==> src/rtl/div_unit_pkg.sv <==
// rtl/div_unit_pkg.sv - shared types and helpers for the iterative RV32M divider
package div_unit_pkg;

  localparam int DATA_W    = 32;
  localparam int DIV_STEPS = 32;

  typedef enum logic [1:0] {
    DivOp_DIV,
    DivOp_DIVU,
    DivOp_REM,
    DivOp_REMU
  } DivOp;

  typedef enum logic [1:0] {
    ST_IDLE,
    ST_CALC,
    ST_FIX,
    ST_DONE
  } div_state_e;

  function automatic logic is_signed_op(input DivOp op);
    return (op == DivOp_DIV) || (op == DivOp_REM);
  endfunction

  function automatic logic [DATA_W-1:0] select_result(input DivOp op,
                                                      input logic [DATA_W-1:0] quo,
                                                      input logic [DATA_W-1:0] rem);
    return ((op == DivOp_REM) || (op == DivOp_REMU)) ? rem : quo;
  endfunction

endpackage

==> src/rtl/div_step.sv <==
// rtl/div_step.sv - one combinational restoring-division iteration
module div_step
  import div_unit_pkg::*;
(
  input  logic [DATA_W-1:0] rem,
  input  logic [DATA_W-1:0] quo,
  input  logic [DATA_W-1:0] divisor,
  output logic [DATA_W-1:0] rem_next,
  output logic [DATA_W-1:0] quo_next
);

  logic [DATA_W:0] shifted;
  logic            fits;

  assign shifted  = {rem, quo[DATA_W-1]};
  assign fits     = shifted >= {1'b0, divisor};
  // The true difference is below the divisor, so its low 32 bits are exact.
  assign rem_next = shifted[DATA_W-1:0] - (fits ? divisor : '0);
  assign quo_next = {quo[DATA_W-2:0], fits};

endmodule

==> src/rtl/div_unit.sv <==
// rtl/div_unit.sv - iterative RV32M DIV/DIVU/REM/REMU unit; DIV_UNIT_EARLY_OUT_EN enables 1-cycle early-out
module div_unit
  import div_unit_pkg::*;
(
  input  logic              i_clock,
  input  logic              i_reset,
  input  logic              i_start,
  input  logic              i_kill,
  input  logic [1:0]        i_op,
  input  logic [DATA_W-1:0] i_dataA,
  input  logic [DATA_W-1:0] i_dataB,
  output logic              o_busy,
  output logic              o_valid,
  output logic [DATA_W-1:0] o_result
);

  div_state_e        state_q, state_d;
  DivOp              op_q;
  logic              neg_quo_q, neg_rem_q, zero_q, ovf_q;
  logic [DATA_W-1:0] rem_q, quo_q, divisor_q, result_q;
  logic [4:0]        cnt_q;

  DivOp              op_in;
  logic              signed_in, sign_a, sign_b, zero_in, ovf_in, early_in;
  logic [DATA_W-1:0] abs_a, abs_b, early_quo, early_rem;
  logic [DATA_W-1:0] step_rem, step_quo, fix_quo, fix_rem;

  assign op_in     = DivOp'(i_op);
  assign signed_in = is_signed_op(op_in);
  assign sign_a    = signed_in & i_dataA[DATA_W-1];
  assign sign_b    = signed_in & i_dataB[DATA_W-1];
  assign abs_a     = sign_a ? ('0 - i_dataA) : i_dataA;
  assign abs_b     = sign_b ? ('0 - i_dataB) : i_dataB;
  assign zero_in   = (i_dataB == '0);
  assign ovf_in    = signed_in && (i_dataA == 32'h8000_0000) && (i_dataB == 32'hFFFF_FFFF);

`ifdef DIV_UNIT_EARLY_OUT_EN
  assign early_in  = zero_in | ovf_in | (abs_a < abs_b);
`else
  assign early_in  = 1'b0;
`endif

  assign early_quo = zero_in ? 32'hFFFF_FFFF : (ovf_in ? 32'h8000_0000 : '0);
  assign early_rem = ovf_in ? '0 : i_dataA;

  div_step u_step (
    .rem      (rem_q),
    .quo      (quo_q),
    .divisor  (divisor_q),
    .rem_next (step_rem),
    .quo_next (step_quo)
  );

  // Special cases override the sign fix-up; a zero divisor leaves rem = A naturally.
  always_comb begin
    fix_quo = neg_quo_q ? ('0 - quo_q) : quo_q;
    fix_rem = neg_rem_q ? ('0 - rem_q) : rem_q;
    if (zero_q) begin
      fix_quo = 32'hFFFF_FFFF;
    end else if (ovf_q) begin
      fix_quo = 32'h8000_0000;
      fix_rem = '0;
    end
  end

  always_comb begin
    state_d = state_q;
    case (state_q)
      ST_IDLE: if (i_start) state_d = early_in ? ST_DONE : ST_CALC;
      ST_CALC: if (cnt_q == '0) state_d = ST_FIX;
      ST_FIX:  state_d = ST_DONE;
      ST_DONE: state_d = ST_IDLE;
      default: state_d = ST_IDLE;
    endcase
    if (i_kill) state_d = ST_IDLE;
  end

  always_ff @(posedge i_clock) begin
    if (!i_reset) begin
      state_q   <= ST_IDLE;
      op_q      <= DivOp_DIV;
      neg_quo_q <= 1'b0;
      neg_rem_q <= 1'b0;
      zero_q    <= 1'b0;
      ovf_q     <= 1'b0;
      rem_q     <= '0;
      quo_q     <= '0;
      divisor_q <= '0;
      result_q  <= '0;
      cnt_q     <= '0;
    end else begin
      state_q <= state_d;
      case (state_q)
        ST_IDLE: if (i_start && !i_kill) begin
          op_q      <= op_in;
          neg_quo_q <= sign_a ^ sign_b;
          neg_rem_q <= sign_a;
          zero_q    <= zero_in;
          ovf_q     <= ovf_in;
          rem_q     <= '0;
          quo_q     <= abs_a;
          divisor_q <= abs_b;
          cnt_q     <= 5'(DIV_STEPS - 1);
          if (early_in) result_q <= select_result(op_in, early_quo, early_rem);
        end
        ST_CALC: begin
          rem_q <= step_rem;
          quo_q <= step_quo;
          if (cnt_q != '0) cnt_q <= cnt_q - 5'd1;
        end
        ST_FIX: if (!i_kill) result_q <= select_result(op_q, fix_quo, fix_rem);
        default: ;
      endcase
    end
  end

  assign o_busy   = (state_q != ST_IDLE);
  assign o_valid  = (state_q == ST_DONE) && !i_kill;
  assign o_result = result_q;

endmodule

==> config.mk <==
export PLATFORM = ihp-sg13g2
export DESIGN_NAME = div_unit
export DESIGN_NICKNAME = d
export VERILOG_FILES = /design/src/rtl/div_unit_pkg.sv /design/src/rtl/div_step.sv /design/src/rtl/div_unit.sv
export SDC_FILE = /design/constraint.sdc
export NUM_CORES = 1
export LEC_CHECK = 0
export BUFFER_PORTS_ARGS = -buffer_cell sg13g2_buf_4
export CORE_UTILIZATION = 25
export DETAILED_ROUTE_END_ITERATION = 8
export PLACE_DENSITY_LB_ADDON = 0.08
export RECOVER_POWER = 25
export SETUP_SLACK_MARGIN = 0.1
export SLEW_MARGIN = 10
export SYNTH_ARGS = -nofsm -noshare
export SYNTH_HDL_FRONTEND = slang
export SYNTH_SLANG_ARGS = --single-unit
==> constraint.sdc <==
create_clock -name i_clock -period 3 [get_ports i_clock]
set_input_delay 0 -clock i_clock [delete_from_list [all_inputs] [get_ports i_clock]]
set_output_delay 0 -clock i_clock [all_outputs]
set_load 0.005 [all_outputs]
==> results_dict.tcl, run 1 <==
set metrics [dict create \
    status "complete, but fails checks" \
    violations "max-fanout violations, negative setup slack" \
    critical_path_class "reg2reg" \
    num-nets-final 2475 \
    ys_ff_latch 140 \
    endpoint_kind "register" \
    tns_ns -1.701 \
    worst_slack_ns -0.2774 \
    p_leak_uw 3.852 \
    final_area_um2 30630 \
    grt_pass1_wl_mm 100.0 \
    dp_hpwl_mm 54.40 \
    grt_usage_pct 7.654 \
    clkSlewWorstSetupHoldPaths_ns 0.02 \
    drv_fanout 1 \
    portBuffers 103 \
    drt_iter0_markers 580 \
    n_antenna_cell 0 \
    drt-total-wl_mm 65.68 \
    crit_path_start_kind "register" \
    dieWidth_um 337.2 \
    synth_mux_area_share_pct 0.2385 \
    max_cap_viol_count 0 \
    finClkSkew_ns 0.006607 \
    synth.top_cell.area_share_pct 30.05 \
    cp.arrival_ns 3.45 \
    cts_root_buffer "buf_16" \
    max_freq_mhz 305.1 \
    drc 0 \
    num_vias 13450 \
    drive_gt1_share_pct 10.52 \
    yosysTopAreaCell "dfrbpq_1" \
    grt_max_degree 17 \
    clkLatencyLatePin_ns 0.30 \
    multiInputGateArea_um2 13890 \
    area_delta_synth_final_pct 34.16 \
    dr.pass1.iters 5 \
    post_dp_cell_area_um2 26480 \
    core_region_area_um2 90160 \
    critPathBufInv 4 \
    synth-main-ff-cell "dfrbpq_1" \
    synth_area_leaders "dfrbpq_1 30%, xnor2_1 8.4%, o21ai_1 7.0%, a21oi_1 6.7%, nor2_1 6.2%" \
    maxSlewHeadroom_pct 80.96 \
    final_hold_viol_count 0 \
    seq_area_frac_synth_pct 30.05 \
    cts_buffers 49 \
    hold_path.class "in2reg" \
    fillers 6163 \
    crit_top_cell "a221oi_1" \
    start_util_pct 25.32 \
    grt_setup_unrepaired "yes" \
    fin_crit_sh_pct 109.2 \
    cts_tree "done" \
    globalplace.congestion 0.4883 \
    peakVddDrop_uv 7112 \
    dieArea_um2 113700 \
    critPathRequiredTime_ns 3.17 \
    cpMaxStageDelayCell "nand3b_1" \
    synth_simple_gate_area_share_pct 26.97 \
    synth.distinct_cells 39 \
    wl_per_cell_um 27.20 \
    grt.overflow.total 0 \
    syn_area_per_cell_um2 12.65 \
    setup_viol 9 \
    finalCriticalPeriod_ns 3.277 \
    slew_viol_final 0 \
    yosysMostFrequentCell "nor2_1" \
    h-tree-depth 5 \
    ys_warn_count 1 \
    register_area_um2 6878 \
    power.density_nw_per_um2 233.5 \
    grt_pass1_vias 14130 \
    synth_xor_xnor_area_share_pct 11.96 \
    power_uw 7152 \
    synthTopCellsByCount "194 x nor2_1, 182 x buf_1, 176 x o21ai_1, 169 x a21oi_1, 151 x nand2_1" \
    critPathTopFamily "compound AO/OA/AOI/OAI gates" \
    rows 79 \
    synth_comb_area_leader "simple AND/OR/NAND/NOR gates" \
    cp_slowest_stage_delay_ns 0.27 \
    antenna_found_initial 0 \
    synth_area_um2 22830 \
    synth_cells 1805 \
    die_y_um 337.2 \
    worst-slew-pin-transition_ns 0.4775 \
    cp_max_fo 6 \
    ioPinCount 104 \
    tap_cells 0 \
    drt.antenna.violating_nets 0 \
    via_per_inst 5.569 \
    cts_max_path_buffers 3 \
    synth_compound_area_share_pct 20.34 \
    clkSinkCount 140 \
    crit_chain "nor2b_1, buf_1, o21ai_1, or2_1, a221oi_1, nand3b_1, buf_1, a21o_1, a21o_1, buf_1, a221oi_1, nor4_2, a221oi_1, buf_2, a21o_1, nand4_1, o21ai_1, nand3_1, a221oi_1, xor2_1, o21ai_1" \
]
## sequential cells by signal, summed over array words and instances (netlist names), 2 cells and up
signal     flops
divisor_q     32
rem_q         32
quo_q         32
state_q        2
o_result      32
cnt_q          5
## layer usage
metal	part of all wire, %	GRT usage [%]	routed length [µm]
Metal2	54	18.91	35600
Metal3	44	12.29	28670
Metal4	2.1	0	1407
Metal5	0	0	0
## area by class of cell
cell class / instances / area share [%]
Clock buffer: 49 / 7.257
Clock inverter: 12 / 0.2133
Inverter: 60 / 1.066
Multi-Input combinational cell: 1368 / 45.34
Sequential cell: 140 / 22.46
Tie cell: 140 / 3.318
Timing Repair Buffer: 646 / 20.35
## power breakdown
group	total (µW)	internal, µW	switching, µW
Clock	3260	2380	882
Combinational	1210	556	649
Sequential	2690	2630	51.7
Total	7150	5570	1580
## tightest hold or removal path: cells and delay by family
kind | cells | cell delay (ns)
compound gates | 1 | 0.08
buf+inv | 1 | 0.06
simple gates | 3 | 0.16
## cell families after synthesis
kind of cell,Yosys count
and+or+nand+nor,706
buffers and inverters,296
DFF,140
AOI/OAI and AO/OA,471
muxes,3
xor gates and xnor gates,188
other,1
## through the flow
| stage | utilization, % | hold slack (ns) | setup slack (ns) | std cells |
|---|---|---|---|---|
| after detailed placement | 29.38 | 0.1812 | -0.4144 | 2234 |
| after global placement | 29.38 | 0.1834 | -0.3690 | 2234 |
| after floorplan | - | 0.1058 | 0.04733 | 1944 |
| after CTS | 33.57 | 0.0003663 | -0.2498 | 2389 |
| final | 33.97 | 0.04151 | -0.2774 | 2415 |
| after global routing | 33.97 | 0.02316 | -0.5812 | 2415 |
## timing repair
action / 4_1_cts / 5_1_grt
resized for setup: 41 / 44
setup buffers: 28 / 26
pin swaps: 69 / 52
gates cloned: 0 / 0
hold buffers: 66 / 0
hold endpoints to repair: 65 / 0
setup endpoints to repair: 21 / 33
## layout by cell type, fill, tap and decap left out, types with 24 or more instances in the layout
cell | synthesis | layout
nand3_1 | 39 | 39
xnor2_1 | 132 | 132
nand2_1 | 151 | 147
and2_1 | 33 | 33
nor2b_1 | 43 | 39
dfrbpq_1 | 140 | 129
tiehi | 1 | 140
dlygate4sd2_1 | 0 | 34
nand4_1 | 24 | 24
buf_2 | 32 | 44
nor2_1 | 194 | 193
nor3_1 | 77 | 65
xor2_1 | 56 | 56
o21ai_1 | 176 | 176
a21o_1 | 29 | 26
buf_4 | 11 | 74
inv_1 | 60 | 72
a21oi_1 | 169 | 152
dlygate4sd3_1 | 0 | 66
a22oi_1 | 72 | 72
nand2b_1 | 58 | 57
buf_1 | 182 | 423
buf_16 | 1 | 49
## final timing paths
check / endpoint / from / slack (ns) / cells past startpoint
hold / removal: ovf_q / i_dataB[8] / 0.04 / 5
hold reg to reg: cnt_q[4] / cnt_q[4] / 0.31 / 1
setup / recovery: rem_q[28] / divisor_q[20] / -0.28 / 21
setup reg to reg: rem_q[28] / divisor_q[20] / -0.28 / 21
Note: power is estimated with default switching activity, not from simulation.
==> inputs of run 2 (changes only) <==
--- a/config.mk
+++ b/config.mk
@@ -7,6 +7,7 @@
 export LEC_CHECK = 0
 export BUFFER_PORTS_ARGS = -buffer_cell sg13g2_buf_4
 export CORE_UTILIZATION = 25
+export CTS_BUF_LIST = sg13g2_buf_2
 export DETAILED_ROUTE_END_ITERATION = 8
 export PLACE_DENSITY_LB_ADDON = 0.08
 export RECOVER_POWER = 25
==> run 2 against run 1 <==
Effect of this change:
- the run still ends with max-fanout violations, negative setup slack unresolved
- fmax is 1.2% lower
- clock skew is 0.025 ns higher
- cell area is 2.7% lower
- global-route usage hardly changed
- clock power is 73% lower
- combinational power is 7% higher
- core utilization is 0.93 points lower
- sequential power hardly changed
- largest cell class unchanged
- highest routed layer is now Metal5
==> results_dict.tcl, run 2 (synthesis gave the netlist of run 1 again) <==
set metrics [dict create \
    status "complete, but fails checks" \
    violations "max-fanout violations, negative setup slack" \
    n_antenna_cell 0 \
    max_freq_mhz 301.5 \
    p_leak_uw 3.859 \
    grt_pass1_vias 14260 \
    slew_viol_final 0 \
    multiInputGateArea_um2 13910 \
    cp_max_fo 5 \
    ioPinCount 104 \
    hold_slack_ns 0.1613 \
    wl_per_cell_um 26.71 \
    max_cap_viol_count 0 \
    dr.pass1.iters 4 \
    cts_max_path_buffers 3 \
    via_per_inst 5.504 \
    cp_num_cells 25 \
    cp.arrival_ns 3.70 \
    clkSinkCount 140 \
    dpl.cell_count 2234 \
    critPathRequiredTime_ns 3.38 \
    hold_path.class "in2reg" \
    globalplace.congestion 0.4883 \
    most-common-layout-cells "431 x buf_1, 191 x nor2_1, 176 x o21ai_1, 150 x a21oi_1, 143 x nand2_1" \
    rows 79 \
    post-route-util_pct 33.04 \
    clkSlewWorstSetupHoldPaths_ns 0.08 \
    dieArea_um2 113700 \
    drt_iter0_markers 597 \
    num_vias 13620 \
    drt.antenna.violating_nets 0 \
    power.density_nw_per_um2 162.1 \
    critPathTopFamily "compound AO/OA/AOI/OAI gates" \
    grt_pass1_wl_mm 100.3 \
    post_dp_cell_area_um2 26480 \
    dieWidth_um 337.2 \
    maxSlewHeadroom_pct 79.25 \
    endpoint_kind "register" \
    fillers 6277 \
    crit_path_start_kind "register" \
    grt.overflow.total 0 \
    critPathBufInv 7 \
    drv_fanout 1 \
    portBuffers 103 \
    whs_path_depth 5 \
    dp_hpwl_mm 54.40 \
    area_delta_synth_final_pct 30.50 \
    grt_usage_pct 7.650 \
    ff2ff_path_depth 25 \
    grt_setup_unrepaired "yes" \
    layoutNonFillerInstCount 2474 \
    cts_tree "done" \
    worst_slack_ns -0.3163 \
    start_util_pct 25.32 \
    peakVddDrop_uv 3647 \
    finalCriticalPeriod_ns 3.316 \
    critical_path_class "reg2reg" \
    drive_gt1_share_pct 10.83 \
    die_y_um 337.2 \
    drc 0 \
    core_region_area_um2 90160 \
    drt-total-wl_mm 66.07 \
    h-tree-depth 5 \
    num-nets-final 2534 \
    grt_max_degree 17 \
    final_hold_viol_count 0 \
    fin_crit_sh_pct 110.5 \
    worst-slew-pin-transition_ns 0.5203 \
    final_area_um2 29790 \
    finClkSkew_ns 0.03210 \
    cts_buffers 49 \
    setup_viol 13 \
    final_common_cell "buf_1" \
    tap_cells 0 \
    clkLatencyLatePin_ns 0.50 \
    register_area_um2 6887 \
    dp_slack_ns -0.4144 \
    cp_slowest_stage_delay_ns 0.21 \
    cpMaxStageDelayCell "dfrbpq_2" \
    antenna_found_initial 0 \
    cts_root_buffer "buf_2" \
]
[run 2: area by class of cell]
cell class                 instances  area share (%)
multi-input combinational       1368           46.69
timing repair buffer             705           23.98
sequential                       140           23.12
tie                              140           3.410
clock buffer                      49           1.492
inverter                          60           1.096
clock inverter                    12          0.2192
[run 2: metal layers]
layer	up-vias	wire [µm]	track usage (%)
Metal1	7339	-	-
Metal2	6084	35990	18.88
Metal3	190	28680	12.30
Metal4	3	1355	0
Metal5	-	49	0
[run 2: worst paths after layout]
check / start / to / slack (ns)
hold reg to reg: cnt_q[4] / cnt_q[4] / 0.32
setup reg to reg: rem_q[27] / rem_q[30] / -0.32
hold / removal: i_dataA[11] / quo_q[11] / 0.16
setup / recovery: rem_q[27] / rem_q[30] / -0.32
[run 2: worst reg2reg max path: cells and delay by family (launching register included)]
| kind | cells | stage delay [ns] |
|---|---|---|
| compound gates | 11 | 1.39 |
| simple gates | 7 | 0.85 |
| buf+inv | 7 | 0.77 |
| flops | 1 | 0.21 |
[run 2: what timing repair did]
action,CTS,global route
setup buffers,25,40
hold endpoints to repair,85,2
gates resized for setup,38,68
hold buffers,112,2
cloned,0,0
endpoints found under the setup margin,21,43
pin swaps,49,78
[run 2: power by group]
group | internal (µW) | switching, µW
logic | 629 | 661
registers | 2600 | 51.5
clock network | 336 | 545
[run 2: stage by stage]
step,TNS (ns),power [µW]
floorplan,0,3396
global placement,-2.375,3791
detailed placement,-2.870,3791
CTS,-2.102,4812
global route,-7.011,5103
finish,-2.327,4830
==> inputs of run 3 (changes only) <==
--- a/config.mk
+++ b/config.mk
@@ -6,6 +6,7 @@
 export NUM_CORES = 1
 export LEC_CHECK = 0
 export BUFFER_PORTS_ARGS = -buffer_cell sg13g2_buf_4
+export CORE_ASPECT_RATIO = 0.75
 export CORE_UTILIZATION = 25
 export CTS_BUF_LIST = sg13g2_buf_2
 export DETAILED_ROUTE_END_ITERATION = 8
==> run 3 against run 2 <==
Effect of this change:
- the flow still finishes with violations (max-fanout violations, negative setup slack)
- sequential share of layout area hardly changed
- core utilization grew 0.14 points
- cell area fell by 0.24%
- register-to-register slack got worse by 0.15 ns
- critical path depth fell by 1
- fmax decreased by 4.2%
- via count fell by 0.40%
- final cell count is 0.16% higher
- global-route usage down 0.11 points
- sequential power barely moved
- largest power group unchanged
==> results_dict.tcl, run 3 (synthesis gave the netlist of run 1 again) <==
set metrics [dict create \
    wl_per_cell_um 26.70 \
    cts_tree "done" \
    antenna_found_initial 1 \
    post-route-util_pct 33.18 \
    drt_iter0_markers 525 \
    peakVddDrop_uv 3207 \
    via_per_inst 5.473 \
    most-common-layout-cells "440 x buf_1, 189 x nor2_1, 176 x o21ai_1, 163 x a21oi_1, 149 x nand2_1" \
    critical_path_class "reg2reg" \
    violations "max-fanout violations, negative setup slack" \
    max_cap_viol_count 0 \
    clkLatencyLatePin_ns 0.50 \
    layoutNonFillerInstCount 2478 \
    clkSlewWorstSetupHoldPaths_ns 0.08 \
    worst_slack_ns -0.4627 \
    area_delta_synth_final_pct 30.19 \
    drc 0 \
    core_region_area_um2 89570 \
    fin_crit_sh_pct 115.4 \
    cts_buffers 49 \
    globalplace.congestion 0.4871 \
    register_area_um2 6875 \
    multiInputGateArea_um2 13850 \
    hold_path.class "in2reg" \
    endpoint_kind "register" \
    portBuffers 103 \
    start_util_pct 25.49 \
    drt.antenna.violating_nets 0 \
    cp.arrival_ns 3.80 \
    dr.pass1.iters 4 \
    num-nets-final 2538 \
    grt_usage_pct 7.541 \
    power_uw 4815 \
    ff2ff_path_depth 24 \
    finalCriticalPeriod_ns 3.463 \
    slew_viol_final 0 \
    grt_max_degree 17 \
    n_antenna_cell 0 \
    tap_cells 0 \
    power.density_nw_per_um2 162.0 \
    grt_pass1_vias 14520 \
    fillers 6244 \
    critPathRequiredTime_ns 3.34 \
    setup_viol 11 \
    cts_max_path_buffers 3 \
    status "complete, but fails checks" \
    top_usage_layer "Metal2" \
    gr-usage-metal2_pct 17.10 \
    final_common_cell "buf_1" \
    rows 68 \
    grt.overflow.total 0 \
    final_hold_viol_count 0 \
    ioPinCount 104 \
    worst-slew-pin-transition_ns 0.5218 \
    crit_path_start_kind "register" \
    dpl.cell_count 2241 \
    cts_root_buffer "buf_2" \
    h-tree-depth 5 \
    p_leak_uw 3.822 \
    die_y_um 296.7 \
    num_vias 13560 \
    grt_setup_unrepaired "yes" \
    whs_path_depth 4 \
    tns_ns -2.999 \
    cp_max_fo 5 \
    clkSinkCount 140 \
    drt-total-wl_mm 66.16 \
    dieWidth_um 383.9 \
    max_freq_mhz 288.8 \
    gr-usage-metal3_pct 13.35 \
    finClkSkew_ns 0.04572 \
    dieArea_um2 113900 \
    grt_pass1_wl_mm 100.6 \
    drv_fanout 1 \
    dp_hpwl_mm 54.40 \
    maxSlewHeadroom_pct 79.19 \
    use_metal4_pct 0 \
    drive_gt1_share_pct 9.887 \
]
[run 3: final timing paths]
path | start | to | slack (ns)
max | divisor_q[28] | rem_q[30] | -0.46
min | i_op[1] | op_q[1] | 0.10
max reg2reg | divisor_q[28] | rem_q[30] | -0.46
min reg2reg | cnt_q[4] | cnt_q[4] | 0.31
[run 3: cell type report]
class                           count  area share, %
Multi-Input combinational cell   1368          46.62
Timing Repair Buffer              709          24.02
Sequential cell                   140          23.13
Tie cell                          140          3.419
Clock buffer                       49          1.496
Inverter                           60          1.099
Clock inverter                     12         0.2198
[run 3: where the power goes]
group          internal, µW  switching [µW]
logic                   616             658
registers              2600            50.4
clock network           335             548
total                  3560            1260
[run 3: routing by layer]
layer | share of wire [%] | routed length (µm)
Metal5 | 0.051 | 34
Metal4 | 1.3 | 842
Metal3 | 47 | 31230
Metal2 | 51 | 34060
[run 3: per-stage QoR]
| stage | area, µm² | setup WS, ns | hold slack, ns |
|---|---|---|---|
| global route | 29720 | -0.7068 | 0.01262 |
| finish | 29720 | -0.4627 | 0.1029 |
| detailed placement | 26510 | -0.4922 | 0.1988 |
| CTS | 29210 | -0.3952 | 0.03330 |
| floorplan | 23860 | 0.04733 | 0.1058 |
| global placement | 26510 | -0.4280 | 0.1997 |
[run 3: repair_timing]
action / 4_1_cts / 5_1_grt
hold buffers: 112 / 1
endpoints found under the setup margin: 22 / 37
hold endpoints to repair: 92 / 1
resized for setup: 29 / 43
setup buffers: 26 / 37
pin swaps: 46 / 67
[run 3: critical path, stage by stage (launching register included)]
cell	delay, ns
dfrbpq_2	0.23
nor2b_1	0.09
nor4_2	0.19
buf_1	0.12
and4_2	0.21
and2_1	0.11
buf_1	0.07
a21o_1	0.16
buf_2	0.11
or3_1	0.13
a21o_1	0.13
o21ai_1	0.09
buf_2	0.12
a21o_1	0.13
o21ai_1	0.14
buf_2	0.13
o21ai_1	0.07
buf_2	0.11
a21o_2	0.15
o21ai_1	0.10
o21ai_1	0.12
a221oi_1	0.27
nor3_2	0.08
a221oi_1	0.17
nand3_1	0.09
